===== src/rtl/buzzer_voice.sv =====
// Piezo buzzer voice: plays one note at a time as a PWM-gated square wave
// followed by a silent articulation gap.
module buzzer_voice #(
  parameter int PERIOD_W  = 20,
  parameter int DUR_W     = 24,
  parameter int GAP_TICKS = 625000
) (
  input  logic                clk,
  input  logic                rst,
  input  logic                note_valid,
  output logic                note_ready,
  input  logic [PERIOD_W-1:0] note_period,
  input  logic [DUR_W-1:0]    note_dur,
  input  logic [2:0]          volume,
  output logic                buzzer,
  output logic                busy,
  output logic                note_done
);

  typedef enum logic [1:0] {
    IDLE = 2'd0,
    TONE = 2'd1,
    GAP  = 2'd2
  } state_t;

  localparam logic [DUR_W:0] GAP_X = (DUR_W+1)'(GAP_TICKS);

  state_t              state, state_n;
  logic [DUR_W-1:0]    cyc, cyc_n;
  logic [DUR_W-1:0]    dur_q, dur_n;
  logic [DUR_W-1:0]    t_q, t_n;
  logic [PERIOD_W-1:0] per_q, per_n;
  logic [PERIOD_W-1:0] hp, hp_n;
  logic [2:0]          vol_q, vol_n;
  logic [2:0]          pwm, pwm_n;
  logic                phase, phase_n;
  logic                done_n, buz_n;
  logic [DUR_W:0]      tone_diff;

  // tone length saturates at zero when the note is shorter than the gap
  assign tone_diff = {1'b0, note_dur} - GAP_X;

  assign note_ready = (state == IDLE);
  assign busy       = (state != IDLE);

  always_comb begin
    state_n = state;
    cyc_n   = cyc;
    dur_n   = dur_q;
    t_n     = t_q;
    per_n   = per_q;
    hp_n    = hp;
    vol_n   = vol_q;
    pwm_n   = pwm;
    phase_n = phase;
    done_n  = 1'b0;
    unique case (state)
      IDLE: begin
        if (note_valid) begin
          dur_n   = note_dur;
          per_n   = note_period;
          vol_n   = volume;
          t_n     = tone_diff[DUR_W] ? '0 : tone_diff[DUR_W-1:0];
          cyc_n   = {{(DUR_W-1){1'b0}}, 1'b1};
          hp_n    = '0;
          pwm_n   = '0;
          phase_n = 1'b1;
          if (note_dur == '0) begin
            done_n = 1'b1;
          end else if (t_n != '0) begin
            state_n = TONE;
          end else begin
            state_n = GAP;
          end
        end
      end
      TONE: begin
        pwm_n = pwm + 3'd1;
        if (hp == per_q - 1'b1) begin
          hp_n    = '0;
          phase_n = ~phase;
        end else begin
          hp_n = hp + 1'b1;
        end
        if (cyc == dur_q) begin
          state_n = IDLE;
        end else begin
          cyc_n = cyc + 1'b1;
          if (cyc == t_q) state_n = GAP;
        end
      end
      GAP: begin
        pwm_n = pwm + 3'd1;
        if (cyc == dur_q) state_n = IDLE;
        else cyc_n = cyc + 1'b1;
      end
      default: state_n = IDLE;
    endcase
    if (state_n != IDLE && cyc_n == dur_n) done_n = 1'b1;
    buz_n = phase_n && (pwm_n <= vol_n) && (state_n == TONE)
            && (per_n != '0);
  end

  always_ff @(posedge clk or posedge rst) begin
    if (rst) begin
      state     <= IDLE;
      cyc       <= '0;
      dur_q     <= '0;
      t_q       <= '0;
      per_q     <= '0;
      hp        <= '0;
      vol_q     <= '0;
      pwm       <= '0;
      phase     <= 1'b0;
      note_done <= 1'b0;
      buzzer    <= 1'b0;
    end else begin
      state     <= state_n;
      cyc       <= cyc_n;
      dur_q     <= dur_n;
      t_q       <= t_n;
      per_q     <= per_n;
      hp        <= hp_n;
      vol_q     <= vol_n;
      pwm       <= pwm_n;
      phase     <= phase_n;
      note_done <= done_n;
      buzzer    <= buz_n;
    end
  end

endmodule


===== config.mk =====
export PLATFORM = asap7
export DESIGN_NAME = buzzer_voice
export DESIGN_NICKNAME = d
export VERILOG_FILES = /design/src/rtl/buzzer_voice.sv
export SDC_FILE = /design/constraint.sdc
export NUM_CORES = 1
export LEC_CHECK = 0
export BUFFER_PORTS_ARGS = -buffer_cell BUFx2_ASAP7_75t_R
export CORE_MARGIN = 2
export CORE_UTILIZATION = 50
export CORNER = TC
export DETAILED_ROUTE_END_ITERATION = 7
export MAX_ROUTING_LAYER = M5
export PLACE_DENSITY = 0.75
export SETUP_SLACK_MARGIN = 15.0
export SYNTH_ARGS = -nofsm -noshare
export SYNTH_HDL_FRONTEND = slang
export SYNTH_SLANG_ARGS = --single-unit
export TNS_END_PERCENT = 5

===== constraint.sdc =====
# times in ps, capacitances in fF
create_clock -name clk -period 560 [get_ports clk]
set_input_delay 112 -clock clk [delete_from_list [all_inputs] [get_ports clk]]
set_output_delay 112 -clock clk [all_outputs]
set_load 1 [all_outputs]

## After elaboration in Yosys (flattened, before gate mapping)

Cells that the tools add are included.

- Mux-type cells: 29
- Eq/ne operators: 8
- Reduce and logical (&&, ||, !) cells: 14
- Bitwise gates (word level): 1
- Order comparisons: 1
- Add/subtract/negate cells: 5

Operators with widths:

| kind | count |
|---|---|
| two-way mux 24 bit | 5 |
| two-way mux 20 bit | 4 |
| == test 24 bit | 3 |
| case mux 24 bit (2 select lines) | 1 |
| case mux 20 bit (2 select lines) | 1 |
| subtractor 24 x 20 -> 25 bit, second input constant | 1 |
| adder 24 x 1 -> 24 bit, second input constant | 1 |
| logical NOT 24 bit | 1 |
| nonzero test 24 bit | 1 |
| adder 20 x 1 -> 20 bit, second input constant | 1 |
| == test 20 bit | 1 |
| nonzero test 20 bit | 1 |
| subtractor 20 x 1 -> 20 bit, second input constant | 1 |
| two-way mux 2 bit | 6 |
| two-way mux 3 bit | 3 |
| two-way mux 1 bit | 6 |
| case mux 2 bit (3 select lines) | 1 |
| case mux 3 bit (2 select lines) | 1 |
| nonzero test 2 bit | 3 |
| == test 2 x 1 -> 1 bit, second input constant | 2 |
| logical AND 1 bit | 4 |
| AND reduction 2 bit | 2 |
| adder 3 x 1 -> 3 bit, second input constant | 1 |
| less-or-equal comparator 3 bit | 1 |
| 6 further kinds | 6 |

- Flip-flop bits (word level): 123
- Logic and storage cells: 69

## Logic depth before layout (Yosys ltp)

Gate-level depths: netlist of the first run.

- Depth in word-level cells: 10
- Depth in mapped cells: 12
- Depth with buffers taken out: 10

## Worst setup path after synthesis of the first run

Ideal clock, no wire load.

- Kind: input to register
- Start: input note_valid
- End: register hp[19]
- Stages: 10
- Setup time: 18.7 ps
- Arrival time: 471.3 ps
- Path slack: 70.0 ps
- Cells stage by stage: INVx1 AO211x2 OR5x1 OR4x1 OR4x1 OR3x1 OR2x2 OR3x1 XOR2x2 AND2x2

- Longest elaborated chain between the ends: 2

RTL lines:

| what | line | RTL |
|---|---|---|
| start: declaration | 10 | `input logic note_valid,` |
| != test 2 bit (no line) | n/a |  |
| AND reduction 2 bit (no line) | n/a |  |
| end signal: assignment | 123 | `hp <= hp_n;` |
| end: declaration | 33 | `logic [PERIOD_W-1:0] hp, hp_n;` |

No other way between the ends.
A chain may end at the register's enable or synchronous reset.

## Worst setup path in the final report of the first run

- Start: register cyc[1]
- End: register note_done

- Elaborated cells between the ends (all ways): 14

RTL lines:

| what | line | RTL |
|---|---|---|
| start: declaration | 29 | `logic [DUR_W-1:0] cyc, cyc_n;` |
| start signal: assignment | 119 | `cyc <= cyc_n;` |
| adder 24 x 1 -> 24 bit / == test 24 bit (equally long branches) | n/a |  |
| two-way mux 24 bit * | 85, 94 |  |
| case mux 24 bit (2 select lines) * | 57 | `unique case (state)` |
| named net cyc_n[16] | 29 |  |
| == test 24 bit * | 99 | `if (state_n != IDLE && cyc_n == dur_n) done_n = 1'b1;` |
| logical AND 1 bit * | 99 |  |
| two-way mux 1 bit * | 99 |  |
| named net done_n | 37 | `logic done_n, buz_n;` |
| end signal: assignment | 127 | `note_done <= done_n;` |
| end: declaration | 17 | `output logic note_done` |

The timed path passes the listed nets; every way through them passes the cells marked *.

==> results.txt, run 1 <==
----------------------------------------------------
[Final layout]
  Final Instance Area ... 135 um2
  Number of inserted filler cells in the final layout ... 1187
  Count of inserted antenna diode cells ... 0
  Share of final-layout standard cells stronger than drive strength 1 ... 0.290
  Post-layout utilization of the core ... 0.580
  Layout overhead on the synthesized area ... 13.3%
  Layout Nets ... 1036

[Outcome]
  Outcome ... complete, no violations

[Die]
  Site row count ... 56
  Die Area ... 377 um2
  I/O pin total ... 54
  Chip Height ... 19.4 um
  Initial Util ... 0.513
  Core Box Area ... 232 um2
  Die width ... 19.4 um

[STA]
  Final hold vios ... 0
  Fin Setup TNS ... 0 ps
  Worst clock skew ... 7.61 ps
  Max Fclk ... 1.95 GHz
  Final setup fails ... 0
  Slew of the pin with the lowest slew margin ... 246 ps
  Max-slew violation total from the final report ... 0
  Final worst-path cycle share ... 0.916
  Relative slew slack ... 0.230
  RSZ-0062 raised after global routing ... false
  Fin crit period ... 513 ps

[Worst setup path]
  Biggest fanout along the worst timing path ... 8
  Delay of the slowest cell on the worst path ... 80 ps
  CP Class ... register to register
  Buffer and inverter count on the worst path ... 0
  CP Launch Point ... cyc[1]
  Family with the most delay on the worst path ... simple AND/OR/NAND/NOR gates
  Setup crit start kind ... register
  RR Startpoint ... cyc[1]
  Cell at the slowest stage of the critical path ... DFFASRHQNx1_ASAP7_75t_R
  Cell mode on critical path ... OR5x1_ASAP7_75t_R
  Req. time, crit path ... 624 ps
  Data arrival, critical path ... 577 ps
  Ordered list of cells on the worst path ... OR5x1, OR5x1, OR2x2, OR5x1, OA21x2, AO21x2, XNOR2x2, AND4x1, AND5x1, AO21x2
  Worst setup EP type ... register

[Drt]
  Detail-routed via count per cell ... 7.41
  Initial drt markers ... 282
  Post-detailed-routing wire length ... 2.45 mm
  DRC violation count after routing ... 0
  Routed Antenna Nets ... 0
  Overall via count from detail_route ... 8232
  Average routed wire per standard cell ... 2.20 um
  DR pass1 iterations ... 4

[Synthesis]
  Area of the mapped netlist ... 119 um2
  Yosys reg bits ... 123
  Fraction of the yosys area taken by sequential cells ... 0.392
  Ys Warns ... 1
  Synth unique cells ... 38
  Synthesized area per cell ... 0.145 um2
  Post-synthesis instance total ... 821

[Worst hold path]
  Worst hold start ... note_period[16]
  Worst hold-check path type ... primary input to register

[GRT]
  Via count of the first global-routing pass ... 7441
  Global-route wire length before repair ... 3.82 mm
  Pin count of the biggest net entering global routing ... 82
  Total track usage ... 0.101
  Layer with the highest usage after global routing ... M2
  M3 track demand over resource in global routing ... 0.158
  M2 Usage GRT ... 0.175
  Total congestion overflow ... 0
  M4 usage in global routing ... 0.0210

[Place]
  Port Buf Inserts ... 53
  Placed Area ... 129 um2
  Routability Congestion ... 0.677
  Half-perimeter wire length after placement ... 1.90 mm

[Power and ir drop]
  Static Leak ... 0.0920 uW
  Cell area power density ... 8470 mW/mm2
  Peak supply drop ... 2.77 mV

[Clocking]
  Reg clk slew, reported paths ... 16 ps
  Quantity of hold-fixing buffers added after cts ... 0
  Insertion delay of the later-clocked pin in the worst-skew pair ... 86 ps
  PostCTS Resize Cnt ... 0
  TritonCTS clock tree ... built
  Clock Root Buffer ... BUFx4_ASAP7_75t_R
  Number of buffers added by the clock tree synthesis step ... 17
  Post-CTS Repair Setup Buffers ... 0
  Maximum level of the CTS H-tree ... 4
  Buffer depth of the longest clock path ... 2
  Clock sink count ... 123

[Run]
  Max-cap viol count ... 0

----------------------------------------------------
==> synthesized netlist by cell type <==
cell type | instances | area share
AND2x2_ASAP7_75t_R | 17 | 0.013
OAI21x1_ASAP7_75t_R | 29 | 0.028
AO32x1_ASAP7_75t_R | 1 | 0.00098
AND3x1_ASAP7_75t_R | 45 | 0.033
XNOR2x2_ASAP7_75t_R | 41 | 0.055
OA21x2_ASAP7_75t_R | 12 | 0.010
XOR2x2_ASAP7_75t_R | 67 | 0.090
OR5x1_ASAP7_75t_R | 15 | 0.015
AND5x2_ASAP7_75t_R | 3 | 0.0074
OAI22x1_ASAP7_75t_R | 8 | 0.0098
BUFx4f_ASAP7_75t_R | 1 | 0.00098
TIEHIx1_ASAP7_75t_R | 1 | 0.00037
NAND2x1_ASAP7_75t_R | 26 | 0.019
MAJx2_ASAP7_75t_R | 1 | 0.0011
OA211x2_ASAP7_75t_R | 13 | 0.013
AO211x2_ASAP7_75t_R | 2 | 0.0039
AO21x1_ASAP7_75t_R | 76 | 0.056
OR4x1_ASAP7_75t_R | 31 | 0.027
OR2x2_ASAP7_75t_R | 23 | 0.017
XNOR2x1_ASAP7_75t_R | 1 | 0.0015
INVx1_ASAP7_75t_R | 53 | 0.020
NOR2x1_ASAP7_75t_R | 79 | 0.058
BUFx3_ASAP7_75t_R | 4 | 0.0029
NOR2x2_ASAP7_75t_R | 1 | 0.0012
AO31x2_ASAP7_75t_R | 3 | 0.0059
AND4x1_ASAP7_75t_R | 13 | 0.011
NAND3x1_ASAP7_75t_R | 2 | 0.0027
OR3x1_ASAP7_75t_R | 56 | 0.041
AO22x1_ASAP7_75t_R | 5 | 0.0055
NOR3x1_ASAP7_75t_R | 4 | 0.0054
AND5x1_ASAP7_75t_R | 9 | 0.0088
AOI21x1_ASAP7_75t_R | 7 | 0.0069
AO21x2_ASAP7_75t_R | 4 | 0.0034
AO221x1_ASAP7_75t_R | 4 | 0.0049
BUFx6f_ASAP7_75t_R | 2 | 0.0025
OA31x2_ASAP7_75t_R | 1 | 0.0018
DFFASRHQNx1_ASAP7_75t_R | 123 | 0.39
BUFx2_ASAP7_75t_R | 38 | 0.023
==> where the power goes <==
group | switching, uW | total [uW] | leakage, uW | internal, uW
clock network | 118 | 281 | 0.00739 | 163
registers | 84.1 | 403 | 0.0201 | 319
logic | 193 | 456 | 0.0646 | 263
total | 395 | 1140 | 0.0920 | 745
==> cells by family after synthesis <==
family	share of synthesized area
AND/OR/NAND/NOR	0.259
AO/OA/AOI/OAI	0.151
flip-flops	0.392
XOR/XNOR	0.147
buffers and inverters	0.0492
adder cells (fa/ha/maj)	0.00110
other	0.000368
==> worst paths after layout <==
kind                             endpoint  slack [ps]  cells after the start
worst max-delay path            note_done          47                     10
worst min-delay path            per_q[16]          51                      2
worst max register to register  note_done          47                     10
worst min register to register    t_q[21]          58                      1
max in group asynchronous        dur_q[5]         338                      3
min in group asynchronous       dur_q[21]          79                      2
==> area by class of cell <==
class	instances	area, um2	area share
timing repair buffer	69	5.50	0.0408
multi-input combinational	599	66.3	0.493
inverter	53	2.35	0.0174
sequential	123	46.6	0.346
clock buffer	21	4.16	0.0309
tap	112	3.27	0.0243
clock inverter	11	1.01	0.00747
tie	123	5.38	0.0400
==> layout by cell type (no fill, tap or decap), types with 7 or more instances in the layout <==
cell and count:
OA21x2_ASAP7_75t_R 12, NOR2x1_ASAP7_75t_R 79, AND3x1_ASAP7_75t_R 45, OR2x2_ASAP7_75t_R 23, DFFASRHQNx1_ASAP7_75t_R 123, AOI21x1_ASAP7_75t_R 7, OAI22x1_ASAP7_75t_R 8, BUFx10_ASAP7_75t_R 20
XNOR2x2_ASAP7_75t_R 41, INVx1_ASAP7_75t_R 52, OA211x2_ASAP7_75t_R 13, AND2x2_ASAP7_75t_R 17, OAI21x1_ASAP7_75t_R 29, AND5x1_ASAP7_75t_R 9, OR4x1_ASAP7_75t_R 31, AND4x1_ASAP7_75t_R 13
NAND2x1_ASAP7_75t_R 26, OR3x1_ASAP7_75t_R 56, TIEHIx1_ASAP7_75t_R 123, AO21x1_ASAP7_75t_R 76, XOR2x2_ASAP7_75t_R 67, OR5x1_ASAP7_75t_R 15, BUFx3_ASAP7_75t_R 13, BUFx2_ASAP7_75t_R 53
==> state kept, by name, summed over array words and instances (netlist names) <==
register	count
per_q	20
hp	20
cyc	24
vol_q	3
pwm	3
note_done	1
phase	1
buzzer	1
t_q	24
dur_q	24
state	2
==> layer usage <==
metal | up-vias | wire length (um)
M1 | 3064 | -
M2 | 4622 | 910
M3 | 480 | 1230
M4 | 66 | 222
M5 | 0 | 87
M6 | 0 | 0
M7 | - | 0
==> per-stage QoR <==
stage	setup WS (ps)	total power [uW]	std cells	hold slack [ps]
4_1_cts	51.2	1140	1111	48.6
5_1_grt	38.8	1170	1111	45.7
3_3_place_gp	34.1	856	1079	58.3
3_5_place_dp	28.8	862	1079	58.6
2_1_floorplan	70.0	802	943	56.7
6_report	47.2	1140	1111	50.6
(Power assumes the default switching activity.)
==> inputs of run 2 (changes only) <==
--- a/config.mk
+++ b/config.mk
@@ -5,14 +5,17 @@
 export SDC_FILE = /design/constraint.sdc
 export NUM_CORES = 1
 export LEC_CHECK = 0
+export ABC_AREA = 1
 export BUFFER_PORTS_ARGS = -buffer_cell BUFx2_ASAP7_75t_R
 export CORE_MARGIN = 2
 export CORE_UTILIZATION = 50
 export CORNER = TC
 export DETAILED_ROUTE_END_ITERATION = 7
+export HOLD_SLACK_MARGIN = 15.0
 export MAX_ROUTING_LAYER = M5
-export PLACE_DENSITY = 0.75
+export PLACE_DENSITY = 0.74
 export SETUP_SLACK_MARGIN = 15.0
+export SLEW_MARGIN = 20
 export SYNTH_ARGS = -nofsm -noshare
 export SYNTH_HDL_FRONTEND = slang
 export SYNTH_SLANG_ARGS = --single-unit
==> results.txt, run 2 <==
----------------------------------------------------
[Synthesis]
  Yosys top cell area share ... 0.312
  FFs w/ async S/R, synth ... 1.00
  Area of the mapped netlist ... 150 um2
  Synthesized area per cell ... 0.128 um2
  Most numerous cell in the Yosys netlist ... INVx1_ASAP7_75t_R
  Post-synth top cells ... 196 x INVx1_ASAP7_75t_R, 123 x DFFASRHQNx1_ASAP7_75t_R, 123 x NAND2x1_ASAP7_75t_R
  Post-synthesis instance total ... 1170
  Synth area leader ... DFFASRHQNx1_ASAP7_75t_R
  Top flip-flop cell by instance count after synthesis ... DFFASRHQNx1_ASAP7_75t_R
  Yosys reg bits ... 123
  Area contributors post-synth ... DFFASRHQNx1_ASAP7_75t_R 31%, XOR2x2_ASAP7_75t_R 8.7%, NAND2x1_ASAP7_75t_R 7.2%, NOR2x1_ASAP7_75t_R 6.8%, INVx1_ASAP7_75t_R 5.7%
  Ys Warns ... 1
  Synth unique cells ... 41
  Fraction of the yosys area taken by sequential cells ... 0.312

[STA]
  Final worst-path cycle share ... 0.839
  Fin crit period ... 470 ps
  Final Hold Slack ... 51.3 ps
  Relative slew slack ... 0.467
  Worst clock skew ... 7.83 ps
  RSZ-0062 raised after global routing ... false
  Final setup fails ... 0
  Fin Setup TNS ... 0 ps
  Slew of the pin with the lowest slew margin ... 170 ps
  Final hold vios ... 0
  Max-slew violation total from the final report ... 0
  Max Fclk ... 2.13 GHz

[Drt]
  DRC violation count after routing ... 0
  Length of routed M4 wiring ... 305 um
  DR pass1 iterations ... 4
  DR WL M3 ... 1.49 mm
  Detail-routed via count per cell ... 6.69
  Initial drt markers ... 186
  Post-detailed-routing wire length ... 3.02 mm
  Overall via count from detail_route ... 9841
  Routed Antenna Nets ... 0
  Sum of routed wire segments on M2 ... 1.17 mm
  DR top layer ... M5
  Average routed wire per standard cell ... 2.05 um

[Die]
  Die Area ... 453 um2
  Site row count ... 63
  Die width ... 21.3 um
  Chip Height ... 21.3 um
  Core Box Area ... 293 um2
  I/O pin total ... 54
  Initial Util ... 0.510

[Clocking]
  PostCTS Resize Cnt ... 0
  Clock Root Buffer ... BUFx4_ASAP7_75t_R
  Insertion delay of the later-clocked pin in the worst-skew pair ... 87 ps
  Quantity of hold-fixing buffers added after cts ... 0
  Reg clk slew, reported paths ... 17 ps
  Clock sink count ... 123
  Buffer depth of the longest clock path ... 2
  Maximum level of the CTS H-tree ... 4
  TritonCTS clock tree ... built
  Post-CTS Repair Setup Buffers ... 0
  Number of buffers added by the clock tree synthesis step ... 17

[Final layout]
  Layout Nets ... 1381
  Count of inserted antenna diode cells ... 0
  Layout overhead on the synthesized area ... 9.92%
  Share of final-layout standard cells stronger than drive strength 1 ... 0.265
  Number of inserted filler cells in the final layout ... 1555
  Leading registers by flop count ... cyc (24), dur_q (24), t_q (24)
  Top library cells by usage in the layout, fill and taps aside ... 194 x INVx1_ASAP7_75t_R, 123 x NAND2x1_ASAP7_75t_R, 123 x DFFASRHQNx1_ASAP7_75t_R, 123 x TIEHIx1_ASAP7_75t_R, 117 x NOR2x1_ASAP7_75t_R
  Commonest non-fill, non-tap cell in the layout ... INVx1_ASAP7_75t_R

[Place]
  Port Buf Inserts ... 53
  Half-perimeter wire length after placement ... 2.38 mm
  Routability Congestion ... 0.612

[Worst setup path]
  Ordered list of cells on the worst path ... XOR2x2, NOR2x1, NAND2x1, NOR2x1, NAND2x1, BUFx3, OAI21x1, AOI21x1, NOR2x2, XOR2x2, NAND2x1, NOR2x1, NAND2x1, NOR2x1, NAND2x1, OAI21x1
  Buffer and inverter count on the worst path ... 1
  Delay of the slowest cell on the worst path ... 103 ps
  Biggest fanout along the worst timing path ... 12
  Cell at the slowest stage of the critical path ... DFFASRHQNx1_ASAP7_75t_R
  Cell mode on critical path ... NAND2x1_ASAP7_75t_R
  CP Class ... register to register
  Worst setup EP type ... register
  Family with the most delay on the worst path ... simple AND/OR/NAND/NOR gates
  Req. time, crit path ... 623 ps
  Data arrival, critical path ... 534 ps
  Setup crit start kind ... register

[GRT]
  Pin count of the biggest net entering global routing ... 55
  Global-route wire length before repair ... 4.79 mm
  Total congestion overflow ... 0
  Total track usage ... 0.107
  Via count of the first global-routing pass ... 9121

[Power and ir drop]
  Final Power ... 1340 uW
  Peak supply drop ... 3.81 mV
  Cell area power density ... 8130 mW/mm2
  Static Leak ... 0.114 uW

[Run]
  Max-cap viol count ... 0

[Outcome]
  Outcome ... complete, no violations

[Worst hold path]
  Worst hold-check path type ... primary input to async pin

----------------------------------------------------
==> run 2: cell families (layout without fill, tap and decap cells) <==
group	after synthesis	count (layout)	share of synthesized area
other	1	123	0.000293
DFF	123	123	0.312
xor gates and xnor gates	124	124	0.135
AOI/OAI and AO/OA	241	241	0.173
adders and majority gates	1	1	0.000878
buffers and inverters	249	301	0.0939
and+or+nand+nor	431	431	0.286
==> run 2: power by group <==
part | internal [uW] | switching (uW) | leakage [uW]
registers | 327 | 98.2 | 0.0204
clock network | 153 | 128 | 0.00722
logic | 332 | 299 | 0.0861
==> run 2: worst register-to-register path: cells and delay by family, from the launching register on <==
family | cells | stage delay, ps
buffers and inverters | 1 | 39
AND/OR/NAND/NOR | 10 | 137
XOR/XNOR | 2 | 91
flip-flops | 1 | 103
AO/OA/AOI/OAI | 3 | 78
==> run 2: stage by stage <==
| stage | cell area, um2 | cells | utilization | setup WS [ps] |
|---|---|---|---|---|
| global route | 164 | 1470 | 0.561 | 77.6 |
| global placement | 159 | 1438 | 0.541 | 70.8 |
| CTS | 164 | 1470 | 0.561 | 95.9 |
| finish | 164 | 1470 | 0.561 | 89.9 |
| detailed placement | 159 | 1438 | 0.541 | 64.7 |
| floorplan | 155 | 1292 | - | 118 |
==> run 2: path summary, 6_finish.rpt <==
check	slack (ps)	cells after the start	end	startpoint
max	90	16	note_done	cyc[10]
min in group clk	54	2	vol_q[2]	volume[2]
max reg2reg	90	16	note_done	cyc[10]
min	51	2	vol_q[0]	rst
min reg2reg	59	1	t_q[11]	t_q[11]
max in group asynchronous	376	3	cyc[11]	rst
==> run 2: final cells by class <==
class / count / area, um2 / area share
clock buffer: 19 / 3.78 / 0.0230
clock inverter: 13 / 1.91 / 0.0116
inverter: 201 / 8.94 / 0.0544
multi-input combinational: 797 / 88.8 / 0.540
sequential: 123 / 46.6 / 0.284
tap: 126 / 3.67 / 0.0224
tie: 123 / 5.38 / 0.0327
timing repair buffer: 68 / 5.23 / 0.0319
==> run 2: per-layer routing <==
layer,track usage,vias up
M6,-,0
M5,0.0162,0
M4,0.0239,43
M7,-,-
M1,-,3836
M3,0.165,467
M2,0.192,5495
==> inputs of run 3 (changes only) <==
==> constraint.sdc (replaced) <==
# times in ps, capacitances in fF
create_clock -name clk -period 450 [get_ports clk]
set_input_delay 90 -clock clk [delete_from_list [all_inputs] [get_ports clk]]
set_output_delay 90 -clock clk [all_outputs]
set_load 1 [all_outputs]
==> results.txt, run 3 (synthesized netlist as in run 2, its figures left out) <==
----------------------------------------------------
[STA]
  Fin crit period ... 424 ps
  Max-slew violation total from the final report ... 0
  Final setup fails ... 0
  Final setup margin ... 25.8 ps
  Final Hold Slack ... 31.8 ps
  Final worst-path cycle share ... 0.943
  Fin Setup TNS ... 0 ps
  Final hold vios ... 0
  RSZ-0062 raised after global routing ... true
  Slew of the pin with the lowest slew margin ... 164 ps
  Relative slew slack ... 0.488
  Worst clock skew ... 5.67 ps
  Max Fclk ... 2.36 GHz

[Drt]
  DR pass1 iterations ... 3
  Overall via count from detail_route ... 10200
  DRC violation count after routing ... 0
  Initial drt markers ... 168
  Average routed wire per standard cell ... 2.00 um
  Routed Antenna Nets ... 0
  DR WL M3 ... 1.51 mm
  Detail-routed via count per cell ... 6.65
  Length of routed M4 wiring ... 360 um
  Post-detailed-routing wire length ... 3.06 mm
  Sum of routed wire segments on M2 ... 1.14 mm

[Die]
  Die width ... 21.3 um
  Core Box Area ... 293 um2
  Site row count ... 63
  Die Area ... 453 um2
  I/O pin total ... 54
  Chip Height ... 21.3 um
  Initial Util ... 0.510

[Place]
  Port Buf Inserts ... 53
  Pre-CTS setup slack ... -2.89 ps
  Half-perimeter wire length after placement ... 2.45 mm
  Post-placement cell count ... 1476
  Routability Congestion ... 0.651

[Worst setup path]
  RR Startpoint ... cyc[1]
  Cell mode on critical path ... NAND2x1_ASAP7_75t_R
  Req. time, crit path ... 514 ps
  Biggest fanout along the worst timing path ... 12
  R2R depth ... 16
  Delay of the slowest cell on the worst path ... 79 ps
  End point of the critical path ... note_done
  Data arrival, critical path ... 488 ps
  Worst r2r dst ... note_done
  Cell at the slowest stage of the critical path ... DFFASRHQNx1_ASAP7_75t_R
  Setup crit start kind ... register
  Ordered list of cells on the worst path ... XOR2x2, NOR2x1, NAND2x1, NOR2x1, NAND2x1, BUFx3, OAI21x1, AOI21x1, NOR2x2, XOR2x2, NAND2x1, NOR2x1, NAND2x1, NOR2x1, NAND2x1, OAI21x1
  Buffer and inverter count on the worst path ... 1
  Total number of cells along the worst setup path ... 16
  Worst R2R Setup Slack ... 26 ps
  CP Class ... register to register
  Family with the most delay on the worst path ... simple AND/OR/NAND/NOR gates
  Worst setup EP type ... register
  CP Launch Point ... cyc[1]

[Final layout]
  Top library cells by usage in the layout, fill and taps aside ... 194 x INVx1_ASAP7_75t_R, 123 x NAND2x1_ASAP7_75t_R, 123 x DFFASRHQNx1_ASAP7_75t_R, 123 x TIEHIx1_ASAP7_75t_R, 117 x NOR2x1_ASAP7_75t_R
  Count of inserted antenna diode cells ... 0
  Layout Nets ... 1441
  Layout overhead on the synthesized area ... 13.8%
  Commonest non-fill, non-tap cell in the layout ... INVx1_ASAP7_75t_R
  Share of final-layout standard cells stronger than drive strength 1 ... 0.298
  Leading registers by flop count ... cyc (24), dur_q (24), t_q (24)
  Final standard cell count with taps included and fillers excluded ... 1530
  Number of inserted filler cells in the final layout ... 1527

[GRT]
  Total track usage ... 0.106
  Global-route wire length before repair ... 4.75 mm
  Total congestion overflow ... 0
  Via count of the first global-routing pass ... 9248
  Pin count of the biggest net entering global routing ... 51

[Clocking]
  TritonCTS clock tree ... built
  Clock Root Buffer ... BUFx4_ASAP7_75t_R
  Reg clk slew, reported paths ... 14 ps
  Number of buffers added by the clock tree synthesis step ... 17
  Buffer depth of the longest clock path ... 2
  Maximum level of the CTS H-tree ... 4
  Clock sink count ... 123
  Insertion delay of the later-clocked pin in the worst-skew pair ... 85 ps
  Quantity of hold-fixing buffers added after cts ... 0

[Run]
  Max-cap viol count ... 0

[Power and ir drop]
  Proportion of power drawn by combinational gates ... 0.495
  Cell area power density ... 10200 mW/mm2
  Psw ... 649 uW
  Switching part of the total power ... 0.375
  Static Leak ... 0.125 uW
  Internal cell power ... 1080 uW
  Final Power ... 1730 uW
  Peak supply drop ... 4.87 mV
  Seq pwr share ... 0.293
  Clk network pwr share ... 0.212

[Worst hold path]
  Worst hold-check path type ... primary input to async pin

[Outcome]
  Outcome ... complete, no violations

----------------------------------------------------
-- run 3: worst min-delay path by stage --
stage	cells past startpoint	slack, ps	startpoint	end
floorplan	1	58	t_q[12]	t_q[12]
global placement	1	60	t_q[8]	t_q[8]
detailed placement	1	60	t_q[12]	t_q[12]
CTS	2	29	volume[2]	vol_q[2]
global route	2	25	volume[2]	vol_q[2]
finish	2	32	rst	dur_q[2]
-- run 3: cell type report --
type | count | area, um2 | area share
inverters | 201 | 8.94 | 0.0526
well taps | 126 | 3.67 | 0.0216
clock inverters | 6 | 0.554 | 0.00326
multi-input cells | 797 | 89.1 | 0.524
flip-flops and latches | 123 | 46.6 | 0.274
repair buffers | 128 | 10.9 | 0.0644
tie cells | 123 | 5.38 | 0.0316
clock buffers | 26 | 4.88 | 0.0287
-- run 3: stage by stage --
stage,area (um2),util
2_1_floorplan,155,-
3_3_place_gp,162,0.554
3_5_place_dp,162,0.554
4_1_cts,168,0.574
5_1_grt,170,0.580
6_report,170,0.580
-- run 3: power by group through the flow --
stage | clock (uW) | sequential, uW | combinational, uW
2_1_floorplan | 0 | 497 | 756
3_3_place_gp | 0 | 515 | 821
3_5_place_dp | 0 | 517 | 827
4_1_cts | 370 | 512 | 832
5_1_grt | 382 | 514 | 896
6_report | 367 | 507 | 858
-- run 3: timing repair --
item,in CTS,in global routing
setup buffers,3,19
endpoints found under the setup margin,4,17
endpoints found under the hold margin,0,0
pin swaps,1,8
gates resized for setup,0,2
-- run 3: metal layers --
layer / vias to the layer above / GRT usage / part of all wire
M1: 3948 / - / -
M2: 5645 / 0.191 / 0.37
M3: 544 / 0.166 / 0.49
M4: 39 / 0.0239 / 0.12
M5: 0 / 0.0163 / 0.016
M6: 0 / - / 0
M7: - / - / 0
